## src/rtl/ifid_hazard_ctrl.sv

```systemverilog
// rtl/ifid_hazard_ctrl.sv - PC / IF-ID / ID-EX hazard and sequencing controller
module ifid_hazard_ctrl #(
  parameter int REG_W        = 5,
  parameter int FLUSH_CYCLES = 1,
  parameter int CNT_W        = 16
) (
  input  logic             CLK,
  input  logic             RST,
  input  logic [REG_W-1:0] id_rs,
  input  logic [REG_W-1:0] id_rt,
  input  logic             id_uses_rt,
  input  logic             ex_mem_read,
  input  logic [REG_W-1:0] ex_rd,
  input  logic             branch_taken,
  input  logic             mem_busy,
  output logic             pc_write,
  output logic             ifid_write,
  output logic             ifid_flush,
  output logic             idex_bubble,
  output logic [CNT_W-1:0] stall_count
);

  typedef enum logic [1:0] {
    S_RUN   = 2'd0,
    S_FLUSH = 2'd1,
    S_MWAIT = 2'd2
  } state_t;

  localparam logic [2:0]       FLUSH_RELOAD = 3'(FLUSH_CYCLES - 1);
  localparam logic [CNT_W-1:0] CNT_MAX      = {CNT_W{1'b1}};
  localparam logic [CNT_W-1:0] CNT_ONE      = {{(CNT_W-1){1'b0}}, 1'b1};

  state_t           state_q, state_d;
  state_t           ret_q, ret_d;      // state to resume once the memory freeze ends
  state_t           eff_state;         // state the current cycle behaves as
  logic [2:0]       fcnt_q, fcnt_d;
  logic [CNT_W-1:0] cnt_q, cnt_d;
  logic             lu;
  logic             lost_cycle;

  // Load-use: the load in EX writes a register the ID instruction reads (r0 never hazards)
  always_comb begin
    lu = ex_mem_read && (ex_rd != '0) &&
         ((ex_rd == id_rs) || (id_uses_rt && (ex_rd == id_rt)));
  end

  // The cycle that leaves MWAIT is evaluated as if already back in the saved state
  always_comb begin
    eff_state = (state_q == S_MWAIT) ? ret_q : state_q;
  end

  // Pipeline register controls, zero latency from current inputs
  always_comb begin
    pc_write    = 1'b1;
    ifid_write  = 1'b1;
    ifid_flush  = 1'b0;
    idex_bubble = 1'b0;
    if (RST) begin
      pc_write    = 1'b0;
      ifid_flush  = 1'b1;
      idex_bubble = 1'b1;
    end else if (mem_busy) begin
      pc_write    = 1'b0;
      ifid_write  = 1'b0;
    end else if (lu) begin
      pc_write    = 1'b0;
      ifid_write  = 1'b0;
      idex_bubble = 1'b1;
    end else if ((eff_state == S_FLUSH) || branch_taken) begin
      ifid_flush  = 1'b1;
    end
  end

  // Next-state: freeze holds fcnt, load-use holds everything, flush counts down
  always_comb begin
    state_d = S_RUN;
    ret_d   = ret_q;
    fcnt_d  = fcnt_q;
    if (mem_busy) begin
      state_d = S_MWAIT;
      ret_d   = eff_state;
    end else if (lu) begin
      state_d = eff_state;
    end else if (eff_state == S_FLUSH) begin
      if (fcnt_q == 3'd1) begin
        state_d = S_RUN;
        fcnt_d  = 3'd0;
      end else begin
        state_d = S_FLUSH;
        fcnt_d  = fcnt_q - 3'd1;
      end
    end else if (branch_taken && (FLUSH_CYCLES > 1)) begin
      state_d = S_FLUSH;
      fcnt_d  = FLUSH_RELOAD;
    end
  end

  // Saturating lost-cycle counter
  always_comb begin
    lost_cycle = !pc_write || ifid_flush;
    cnt_d      = cnt_q;
    if (lost_cycle && (cnt_q != CNT_MAX)) begin
      cnt_d = cnt_q + CNT_ONE;
    end
  end

  // State registers; reset overrides all inputs so nothing unknown reaches state
  always_ff @(posedge CLK) begin
    if (RST) begin
      state_q <= S_RUN;
      ret_q   <= S_RUN;
      fcnt_q  <= 3'd0;
      cnt_q   <= '0;
    end else begin
      state_q <= state_d;
      ret_q   <= ret_d;
      fcnt_q  <= fcnt_d;
      cnt_q   <= cnt_d;
    end
  end

  assign stall_count = cnt_q;

endmodule

```

## config.mk

```make
export PLATFORM = asap7
export DESIGN_NAME = ifid_hazard_ctrl
export DESIGN_NICKNAME = d
export VERILOG_FILES = /design/src/rtl/ifid_hazard_ctrl.sv
export SDC_FILE = /design/constraint.sdc
export NUM_CORES = 1
export LEC_CHECK = 0
export ABC_AREA = 1
export BUFFER_PORTS_ARGS = -buffer_cell BUFx4_ASAP7_75t_R
export CORE_ASPECT_RATIO = 1.25
export CORE_MARGIN = 2
export CORE_UTILIZATION = 30
export CORNER = WC
export DETAILED_ROUTE_END_ITERATION = 10
export PLACE_DENSITY_LB_ADDON = 0.2
export SLEW_MARGIN = 20
export SYNTH_ARGS = -nofsm -noshare
export SYNTH_HDL_FRONTEND = slang
export SYNTH_SLANG_ARGS = --single-unit
```

## constraint.sdc

```tcl
# times in ps, capacitances in fF
create_clock -name CLK -period 560 [get_ports CLK]
set_clock_uncertainty 5 [all_clocks]
set_input_delay 112 -clock CLK [delete_from_list [all_inputs] [get_ports CLK]]
set_output_delay 112 -clock CLK [all_outputs]
set_load 2 [all_outputs]
```

[Word level (Yosys, flattened, before mapping)]
Index checks and enable logic that the tools add are counted.
W data, S select, Z words.
Storage, ports and cells
  register bits: 23
  input bits: 21
  word-level logic and storage cells: 43
Cells by class
  add/sub/neg operators: 2
  equal/unequal tests: 6
  mux-type cells: 17
  bitwise gates (word level): 2
  reductions and logical operators: 11
Operators by type and width (count)
  $add A16 B1 Y16 const B: 1
  $ne A16 B16 Y1 const B: 1
  $mux W1: 13
  $eq A5 B5 Y1: 2
  $mux W2: 3
  $reduce_bool A5 Y1: 1
  $logic_and A1 B1 Y1: 4
  $eq A3 B1 Y1 const B: 1
  $logic_or A1 B1 Y1: 3
  $mux W3: 1
  $reduce_and A3 Y1: 1
  $sub A3 B1 Y3 const B: 1
  $eq A2 B1 Y1 const B: 1
  $eq A2 B2 Y1 const B: 1
  $not A1 Y1: 2
  $reduce_or A2 Y1: 1
  $logic_not A1 Y1: 1

[Longest topological paths before layout]
Gate-level depths: netlist of the first run.
  word-level depth: 10
  depth in mapped cells: 10
  depth with buffers taken out: 9

[Worst setup path before layout of the first run]
OpenSTA, ideal clock, no wires.
  path type: input port to output port
  from: input port ex_rd[0]
  to: output port ifid_flush
  arrival time: 390.5 ps
  required time: 443.0 ps
  path slack: 52.5 ps
  cell stages on the path: 9
  path buffers: 1
  path through: BUFx6f -> XOR2x1 -> NOR2x1 -> NAND3x1 -> INVx2 -> OAI21x1 -> NAND2x2 -> NAND2x2 -> AND2x2
Between the ends
  longest elaborated chain between the ends: 7
  elaborated cells between the ends (all ways): 10
RTL lines
  from (decl): line 13  | input logic [REG_W-1:0] ex_rd,
  $eq A5 B5 Y1: line 44  | ((ex_rd == id_rs) || (id_uses_rt && (ex_rd == id_rt)));
  $logic_and A1 B1 Y1: line 44
  $logic_or A1 B1 Y1: line 44
  $logic_and A1 B1 Y1 (*): line 43  | lu = ex_mem_read && (ex_rd != '0) &&
  $mux W1 (*): line 65  | end else if (lu) begin
  $mux W1 (*): line 62  | end else if (mem_busy) begin
  $mux W1 (*): line 58  | if (RST) begin
  to (decl): line 18  | output logic ifid_flush,
Every way passes the cells marked *; elsewhere a longest branch is shown, timed or not.

[Worst setup path in the final report of the first run]
  from: input port ex_rd[1]
  to: output port ifid_flush
Same word-level chain as after synthesis.

==> flow_metrics.tcl, run 1 <==
set metrics [dict create \
    status "complete, no violations" \
    irDropWorstVdd_v 0.000925 \
    gp_congestion 0.527 \
    final_cells 343 \
    worstSetupPathType "in -> out" \
    synth_most_common_cell "INVx1" \
    cts_resized 0 \
    max_cap_violations 0 \
    dp_cells 339 \
    path_clk_slew_ps 37 \
    fp.dieArea_sq_um 193 \
    wl_um 527 \
    grt_max_degree 20 \
    ys.flop_type "DFFHQNx1" \
    portBuffers 40 \
    htreeDepth 1 \
    relSlewSlack_pct 41.6 \
    start_util_pct 30.9 \
    clkSinkCount 23 \
    first_iter_violations 37 \
    synth_nets 243 \
    numCtsBuffers 3 \
    crit_slowest_cell "XOR2x2" \
    hold_depth 2 \
    critPathCaptureType "output port" \
    grt_pass1_wl_um 886 \
    synth_commonest_cells "INVx1, AOI21x1, DFFHQNx1" \
    num_vias 1821 \
    synth_top_cell_area_share_pct 23.0 \
    p_per_area_mw_per_mm2 2250 \
    final_nets 285 \
    dp_hpwl_um 440 \
    grt.overflow.total 0 \
    clockBufferDepth 2 \
    worstPathArrival_ps 420 \
    setup_viol 0 \
    drive_above_1_share_pct 35.4 \
    cts_hold_buf 0 \
    synth_top_area_cell "DFFHQNx1" \
    grt.total_usage_pct 3.45 \
    synth_cells 222 \
    ioPinCount 41 \
    worstMarginPinSlew_ps 187 \
    leakagePower_nw 429 \
    ant_nets 0 \
    layout_worst_path_cycle_share_pct 96.0 \
    first_pass_iters 2 \
    ys_ff_latch 23 \
    crit_fanout 5 \
    post-cts-setup-buffers 0 \
    cp-start-kind "primary input" \
    area_delta_synth_final_pct 20.5 \
    synth.yosys.seq_area_share_pct 23.0 \
    hold_viol 0 \
    cts_tree "done" \
    yosys_warnings 1 \
    finalMaxSlewViolations 0 \
    ff2ff_path_depth 8 \
    vias_per_cell 5.31 \
    postSynthAreaPerCell_sq_um 0.131 \
    fmax_mhz 1860 \
    ctsRootBufferMaster "BUFx4" \
    antennaDiodeCount 0 \
    rsz0062_at_grt "false" \
    avgRoutedWirePerCell_um 1.54 \
    core.rowCount 40 \
    fp.dieW_um 12.8 \
    synth_top_cells_by_area "DFFHQNx1, NAND3x1, AOI21x1" \
    cp.required_ps 443 \
    hold_class "reg -> reg" \
    fill_cells 468 \
    clock_latency_ps 76 \
    die_y_um 15.0 \
    fin_tns_setup_ps 0 \
    ys_types 30 \
    slowest_delay_ps 52 \
    grt_pass1_vias 1847 \
    coreArea_sq_um 94.5 \
    drc 0 \
    fin_crit_ps 537 \
    netlist_area_sq_um 29.2 \
    cp_cell_sequence "BUFx4 > XOR2x2 > NOR2x1 > NAND3x1 > INVx2 > OAI21x1 > NAND2x2 > NAND2x2 > AND2x2 > BUFx4" \
    synthArstFlopShare_pct 0 \
]
==> final timing paths <==
| check | slack [ps] | endpoint | start |
|---|---|---|---|
| hold / removal | 93 | ret_q[1] | ret_q[1] |
| setup reg to reg | 77 | stall_count[11] | stall_count[0] |
| hold reg to reg | 93 | ret_q[1] | ret_q[1] |
| setup / recovery | 23 | ifid_flush | ex_rd[1] |
==> layout by cell type, fill, tap and decap left out, drive strengths merged <==
master / count
AND2: 5
AND3: 1
AO21: 4
AO22: 2
AOI21: 23
AOI22: 3
BUF: 49
DFFHQN: 23
INV: 45
NAND2: 14
NAND3: 24
NOR2: 19
NOR3: 4
OA21: 4
OAI21: 20
OAI22: 3
OR3: 2
XNOR2: 3
XOR2: 15
==> state kept, by name (all words and copies together) (netlist names) <==
name and count:
fcnt_q 3, stall_count 16, state_q 2, ret_q 2
==> layer usage <==
layer  track usage, %  wire length, um  vias to the layer above
M1                  -                -                      784
M2               7.34              222                      962
M3               6.60              238                       60
M4               1.73               50                       15
M5               1.17               16                        0
M6                  0                0                        0
M7                  0                0                        -
==> cells by family (layout without fill, tap and decap cells) <==
logic type,Yosys count,count (layout),share of synthesized area [%]
AOI/OAI and AO/OA,59,59,23.7
DFF,23,23,23.0
buffers and inverters,53,94,11.8
xor gates and xnor gates,18,18,9.95
and+or+nand+nor,69,69,31.6
==> power breakdown <==
part,internal [mW],total [mW],switching [mW]
logic,0.00912,0.0192,0.00968
clock network,0.00895,0.0204,0.0114
registers,0.0388,0.0396,0.000699
==> critical path: cells and delay by family <==
family | cells | cell delay (ps)
AND/OR/NAND/NOR | 5 | 132
buffers and inverters | 3 | 93
XOR/XNOR | 1 | 52
AO/OA/AOI/OAI | 1 | 30
==> layout make-up <==
type | count | area [sq um] | share of cell area (%)
flip-flops and latches | 23 | 6.71 | 19.1
inverters | 45 | 2.16 | 6.14
repair buffers | 45 | 4.53 | 12.9
well taps | 80 | 2.33 | 6.64
multi-input cells | 146 | 19.0 | 54.1
clock buffers | 4 | 0.379 | 1.08
==> per-stage QoR <==
step | util (%) | worst slack [ps] | cell area [sq um] | power [mW] | hold WS (ps)
2_1_floorplan | - | 52.5 | 29.2 | 0.0544 | 90.3
3_3_place_gp | 36.8 | 21.9 | 34.8 | 0.0606 | 93.2
3_5_place_dp | 36.8 | 19.8 | 34.8 | 0.0606 | 93.6
4_1_cts | 37.2 | 18.9 | 35.1 | 0.0802 | 93.7
5_1_grt | 37.2 | 5.31 | 35.1 | 0.0824 | 96.6
6_report | 37.2 | 22.5 | 35.1 | 0.0791 | 93.2
Note: power is estimated with default switching activity, not from simulation.
==> run 2: changes to the inputs <==
==> constraint.sdc (replaced) <==
# times in ps, capacitances in fF
create_clock -name CLK -period 600 [get_ports CLK]
set_clock_uncertainty 5 [all_clocks]
set_input_delay 30 -clock CLK [delete_from_list [all_inputs] [get_ports CLK]]
set_output_delay 30 -clock CLK [all_outputs]
set_load 2 [all_outputs]
==> run 2 against run 1 <==
Global-route usage grew 0.058 points. First-iteration DRC count shrank 8.1%. Critical path depth shrank 2. Sequential share of layout area grew 0.14 points. Critical path type is now reg -> reg. Critical endpoint is now stall_count[10]. Largest power group unchanged.
==> flow_metrics.tcl, run 2 (synthesis results as in run 1) <==
set metrics [dict create \
    status "complete, no violations" \
    htreeDepth 1 \
    coreArea_sq_um 94.5 \
    numCtsBuffers 3 \
    fin_tns_setup_ps 0 \
    irDropWorstVdd_v 0.000789 \
    clock_latency_ps 79 \
    portBuffers 40 \
    ioPinCount 41 \
    layout_worst_path_cycle_share_pct 80.8 \
    vias_per_cell 5.32 \
    path_delay_family "simple AND/OR/NAND/NOR gates" \
    r2r_setup_slack_ps 115 \
    first_pass_iters 3 \
    core.rowCount 40 \
    fin_crit_ps 485 \
    area_delta_synth_final_pct 19.6 \
    post-cts-setup-buffers 0 \
    cp.required_ps 650 \
    fp.dieW_um 12.8 \
    ctsRootBufferMaster "BUFx4" \
    avgRoutedWirePerCell_um 1.58 \
    num_vias 1802 \
    grt_pass1_wl_um 890 \
    grt.overflow.total 0 \
    r2r_start "stall_count[0]" \
    final_nets 281 \
    final_cell_mix "BUFx4, INVx1, AOI21x1, DFFHQNx1" \
    min-delay-start "RST" \
    slowest_delay_ps 114 \
    largest_reg_flops 16 \
    relSlewSlack_pct 42.5 \
    gp_congestion 0.513 \
    worst-path-buf-inv 0 \
    leakagePower_nw 425 \
    cp-start-kind "flop" \
    grt_max_degree 23 \
    layout_commonest_cell "BUFx4" \
    ff2ff_path_depth 8 \
    regArea_sq_um 6.71 \
    cts_resized 0 \
    multiInputGateArea_sq_um 19.0 \
    start_util_pct 30.9 \
    clkSinkCount 23 \
    die_y_um 15.0 \
    antennaDiodeCount 0 \
    drive_above_1_share_pct 34.4 \
    crit_fanout 14 \
    dp_hpwl_um 440 \
    rsz0062_at_grt "false" \
    path_clk_slew_ps 43 \
    worstPathArrival_ps 534 \
    finalMaxSlewViolations 0 \
    place_ws_ps 124 \
    max_cap_violations 0 \
    crit_start "stall_count[0]" \
    fin_ws_ps 115 \
    fp.dieArea_sq_um 193 \
    crit_slowest_cell "DFFHQNx1" \
    path_depth 8 \
    clockBufferDepth 2 \
    ant_nets 0 \
    crit_end "stall_count[10]" \
    first_iter_violations 34 \
    timing.rr.end "stall_count[10]" \
    grt_pass1_vias 1827 \
    worstMarginPinSlew_ps 184 \
    wl_um 534 \
    cts_tree "done" \
    cts_hold_buf 0 \
    drc 0 \
    worstSetupPathType "reg -> reg" \
    hold_class "in -> reg" \
    p_per_area_mw_per_mm2 2250 \
    hold_viol 0 \
    setup_viol 0 \
    fmax_mhz 2060 \
    cp_cell_sequence "NOR2x2 > NAND3x2 > NOR2x2 > NAND3x2 > NOR2x2 > NAND3x2 > NAND3x1 > AOI21x1" \
    fill_cells 478 \
    grt.total_usage_pct 3.50 \
    critPathCaptureType "flop" \
]
run 2: changes by cell type in the layout (fill, tap and decap cells not counted), sizes merged:
cell  delta
BUF      -4
run 2: worst min-delay path by stage:
stage	end	slack, ps	cells after the start
after floorplan	state_q[1]	53	2
after detailed placement	ret_q[1]	95	2
after global routing	stall_count[1]	4	2
after global placement	ret_q[1]	95	2
final	stall_count[3]	2	2
after CTS	stall_count[1]	4	2
run 2: worst register-to-register path: stages (launching register included):
cell      delay, ps
DFFHQNx1        114
NOR2x2           47
NAND3x2          46
NOR2x2           41
NAND3x2          33
NOR2x2           31
NAND3x2          80
NAND3x1          39
AOI21x1          24
run 2: final cells by class:
type	instances	area share, %
inverter	45	6.18
sequential	23	19.2
timing repair buffer	41	11.9
multi-input combinational	146	54.5
clock buffer	4	1.46
tap	80	6.69
run 2: power by group:
group          switching (mW)  leakage, nW  internal, mW  total [mW]
logic                 0.00895          357       0.00816      0.0175
clock network          0.0115         9.19        0.0125      0.0241
registers            0.000655         58.5        0.0362      0.0369
run 2: routing by layer:
metal | global-route usage (%) | vias up | wire (um)
M5 | 1.06 | 0 | 15
M4 | 1.99 | 14 | 53
M1 | - | 777 | -
M3 | 6.80 | 55 | 245
M2 | 7.26 | 956 | 219
M6 | 0 | 0 | 0
M7 | 0 | - | 0
run 2: metrics by stage:
stage	instances	instance area (sq um)	power, mW	util, %	hold slack [ps]
6_report	339	34.9	0.0784	36.9	2.02
5_1_grt	339	34.9	0.0809	36.9	4.39
4_1_cts	339	34.9	0.0792	36.9	4.34
3_5_place_dp	335	34.4	0.0561	36.4	94.6
3_3_place_gp	335	34.4	0.0561	36.4	95.1
2_1_floorplan	222	29.2	0.0508	-	53.3
==> run 3: changes to the inputs <==
--- a/config.mk
+++ b/config.mk
@@ -5,7 +5,7 @@
 export SDC_FILE = /design/constraint.sdc
 export NUM_CORES = 1
 export LEC_CHECK = 0
-export ABC_AREA = 1
+export ABC_AREA = 0
 export BUFFER_PORTS_ARGS = -buffer_cell BUFx4_ASAP7_75t_R
 export CORE_ASPECT_RATIO = 1.25
 export CORE_MARGIN = 2
==> constraint.sdc (replaced) <==
# times in ps, capacitances in fF
create_clock -name CLK -period 450 [get_ports CLK]
set_clock_uncertainty 5 [all_clocks]
set_input_delay 22.5 -clock CLK [delete_from_list [all_inputs] [get_ports CLK]]
set_output_delay 22.5 -clock CLK [all_outputs]
set_load 2 [all_outputs]
==> run 3 against run 2 <==
The run now ends with negative setup slack unresolved. Largest cell class unchanged. Global-route usage is 0.22 points higher. Register-to-register slack worse by 120 ps. Critical path depth is 2 lower. Wire length is 14% lower. Via count is 7.0% lower. Worst setup slack worse by 120 ps. Hold slack better by 19 ps. Die area is 20% lower. Clock power is 12% lower. Final cell count is 11% lower. Clock-buffer cell count stayed put. Power is 14% higher.
==> flow_metrics.tcl, run 3 <==
set metrics [dict create \
    antennaDiodeCount 0 \
    design_area_sq_um 28.6 \
    synth_nets 197 \
    crit_fanout 5 \
    grt.overflow.total 0 \
    ys_ff_latch 23 \
    dp_hpwl_um 373 \
    core.rowCount 34 \
    status "finished, violations left" \
    grt.total_usage_pct 3.72 \
    synth_top_cell_area_share_pct 31.7 \
    fin_tns_setup_ps -3.86 \
    final_nets 255 \
    dpl_cell_area_sq_um 27.7 \
    violations "negative setup slack" \
    htreeDepth 1 \
    worstMarginPinSlew_ps 192 \
    crit_slowest_cell "DFFHQNx1" \
    numCtsBuffers 3 \
    worstSetupPathType "reg -> reg" \
    clkSinkCount 23 \
    min-delay-start "RST" \
    first_pass_iters 2 \
    synth_cells 176 \
    area_delta_synth_final_pct 35.3 \
    cpMostUsedCell "AND3x2" \
    finalMaxSlewViolations 0 \
    gp_congestion 0.531 \
    critPathCaptureType "flop" \
    ys_types 32 \
    worstPathArrival_ps 501 \
    leakagePower_nw 388 \
    avgRoutedWirePerCell_um 1.53 \
    synthArstFlopShare_pct 0 \
    synth_most_common_cell "INVx1" \
    clock_latency_ps 72 \
    grt_max_degree 19 \
    relSlewSlack_pct 40.0 \
    layout_commonest_cell "BUFx4" \
    cp.required_ps 497 \
    ctsRootBufferMaster "BUFx2" \
    die_y_um 13.4 \
    crit_start "stall_count[4]" \
    cp_cell_sequence "OR5x1 > OR4x2 > OR3x2 > AND3x2 > NAND3x2 > AND3x2" \
    grt_pass1_vias 1682 \
    fin_ws_ps -3.86 \
    netlist_area_sq_um 21.1 \
    postSynthAreaPerCell_sq_um 0.120 \
    num_vias 1676 \
    rsz0062_at_grt "true" \
    fp.dieArea_sq_um 154 \
    final_cells 301 \
    ant_nets 0 \
    synth.yosys.seq_area_share_pct 31.7 \
    vias_per_cell 5.57 \
    drive_above_1_share_pct 45.5 \
    cts_tree "done" \
    ioPinCount 41 \
    fp.dieW_um 11.5 \
    p_per_area_mw_per_mm2 3120 \
    hold_class "in -> reg" \
    max_cap_violations 0 \
    drc 0 \
    slowest_delay_ps 91 \
    path_clk_slew_ps 61 \
    clockBufferDepth 2 \
    irDropWorstVdd_v 0.000845 \
    setup_viol 1 \
    power_mw 0.0893 \
    dp_cells 292 \
    wl_um 460 \
    grt_pass1_wl_um 770 \
    synth_commonest_cells "INVx1, AO21x1, DFFHQNx1" \
    largest_reg_flops 16 \
    coreArea_sq_um 68.4 \
    first_iter_violations 15 \
    synth_top_area_cell "DFFHQNx1" \
    cp-start-kind "flop" \
    layout_worst_path_cycle_share_pct 101 \
    fin_crit_ps 454 \
    start_util_pct 30.9 \
    synth_top_cells_by_area "DFFHQNx1, AO21x1, XNOR2x2" \
    fmax_mhz 2200 \
    final_cell_mix "BUFx4, BUFx2, INVx1, DFFHQNx1, AO21x1" \
    yosys_warnings 1 \
    hold_viol 0 \
    ys.flop_type "DFFHQNx1" \
    portBuffers 40 \
    r2r_start "stall_count[4]" \
]
## run 3: changes by cell type after synthesis, sizes merged, moves of 14 or more
cell / previous run / this run
AO21: 4 / 23
AOI21: 23 / 4
INV: 45 / 25
NAND3: 24 / 2
AND3: 1 / 15
OAI21: 20 / 2
XOR2: 15 / 0
## run 3: final cells by class
| type | count | area [sq um] |
|---|---|---|
| inverters | 25 | 1.11 |
| multi-input cells | 118 | 12.7 |
| clock buffers | 4 | 0.292 |
| well taps | 68 | 1.98 |
| fillers | 379 | 39.8 |
| flip-flops and latches | 23 | 6.71 |
| repair buffers | 63 | 5.85 |
## run 3: worst paths after layout
path | cells past startpoint | end | slack [ps]
min | 4 | stall_count[14] | 21
max | 6 | stall_count[10] | -4
max reg2reg | 6 | stall_count[10] | -4
min reg2reg | 3 | fcnt_q[2] | 92
## run 3: power by group
| group | internal, mW | switching (mW) | total, mW |
|---|---|---|---|
| logic | 0.0113 | 0.00771 | 0.0193 |
| registers | 0.0482 | 0.000500 | 0.0487 |
| clock network | 0.00707 | 0.0142 | 0.0213 |
| total | 0.0665 | 0.0224 | 0.0893 |
## run 3: cell families (layout without fill, tap and decap cells)
kind of cell / Yosys count / in the layout / share of synthesized area (%)
flip-flops: 23 / 23 / 31.7
AO/OA/AOI/OAI: 39 / 39 / 18.7
AND/OR/NAND/NOR: 67 / 68 / 31.4
XOR/XNOR: 11 / 11 / 8.34
buffers and inverters: 36 / 92 / 9.79
## run 3: worst max-delay path, delay by kind of cell, from the launching register on
kind / cells / cell delay [ps]
DFF: 1 / 91
and+or+nand+nor: 6 / 336
## run 3: timing repair
item                                   CTS  global route
pin swaps                                3             2
hold buffers                             4             0
endpoints found under the hold margin    5             0
setup endpoints to repair                7             8
cloned                                   1             0
resized for setup                        2             1
setup buffers                            0             0
## run 3: through the flow
step | worst slack [ps] | hold WS (ps) | util, %
final | -3.86 | 21.0 | 41.8
after global routing | -16.5 | 20.5 | 41.8
after CTS | -5.11 | 20.9 | 41.7
after detailed placement | -10.5 | 66.4 | 40.5
after global placement | -7.59 | 65.9 | 40.5
after floorplan | -32.3 | 45.2 | -
## run 3: routing by layer
layer	share of wire (%)	up-vias	wire [um]	global-route usage [%]
M1	-	706	-	-
M2	38	883	175	7.40
M3	48	66	222	7.42
M4	9.1	21	42	1.99
M5	4.1	0	19	1.32
M6	0	0	0	0
M7	0	-	0	0
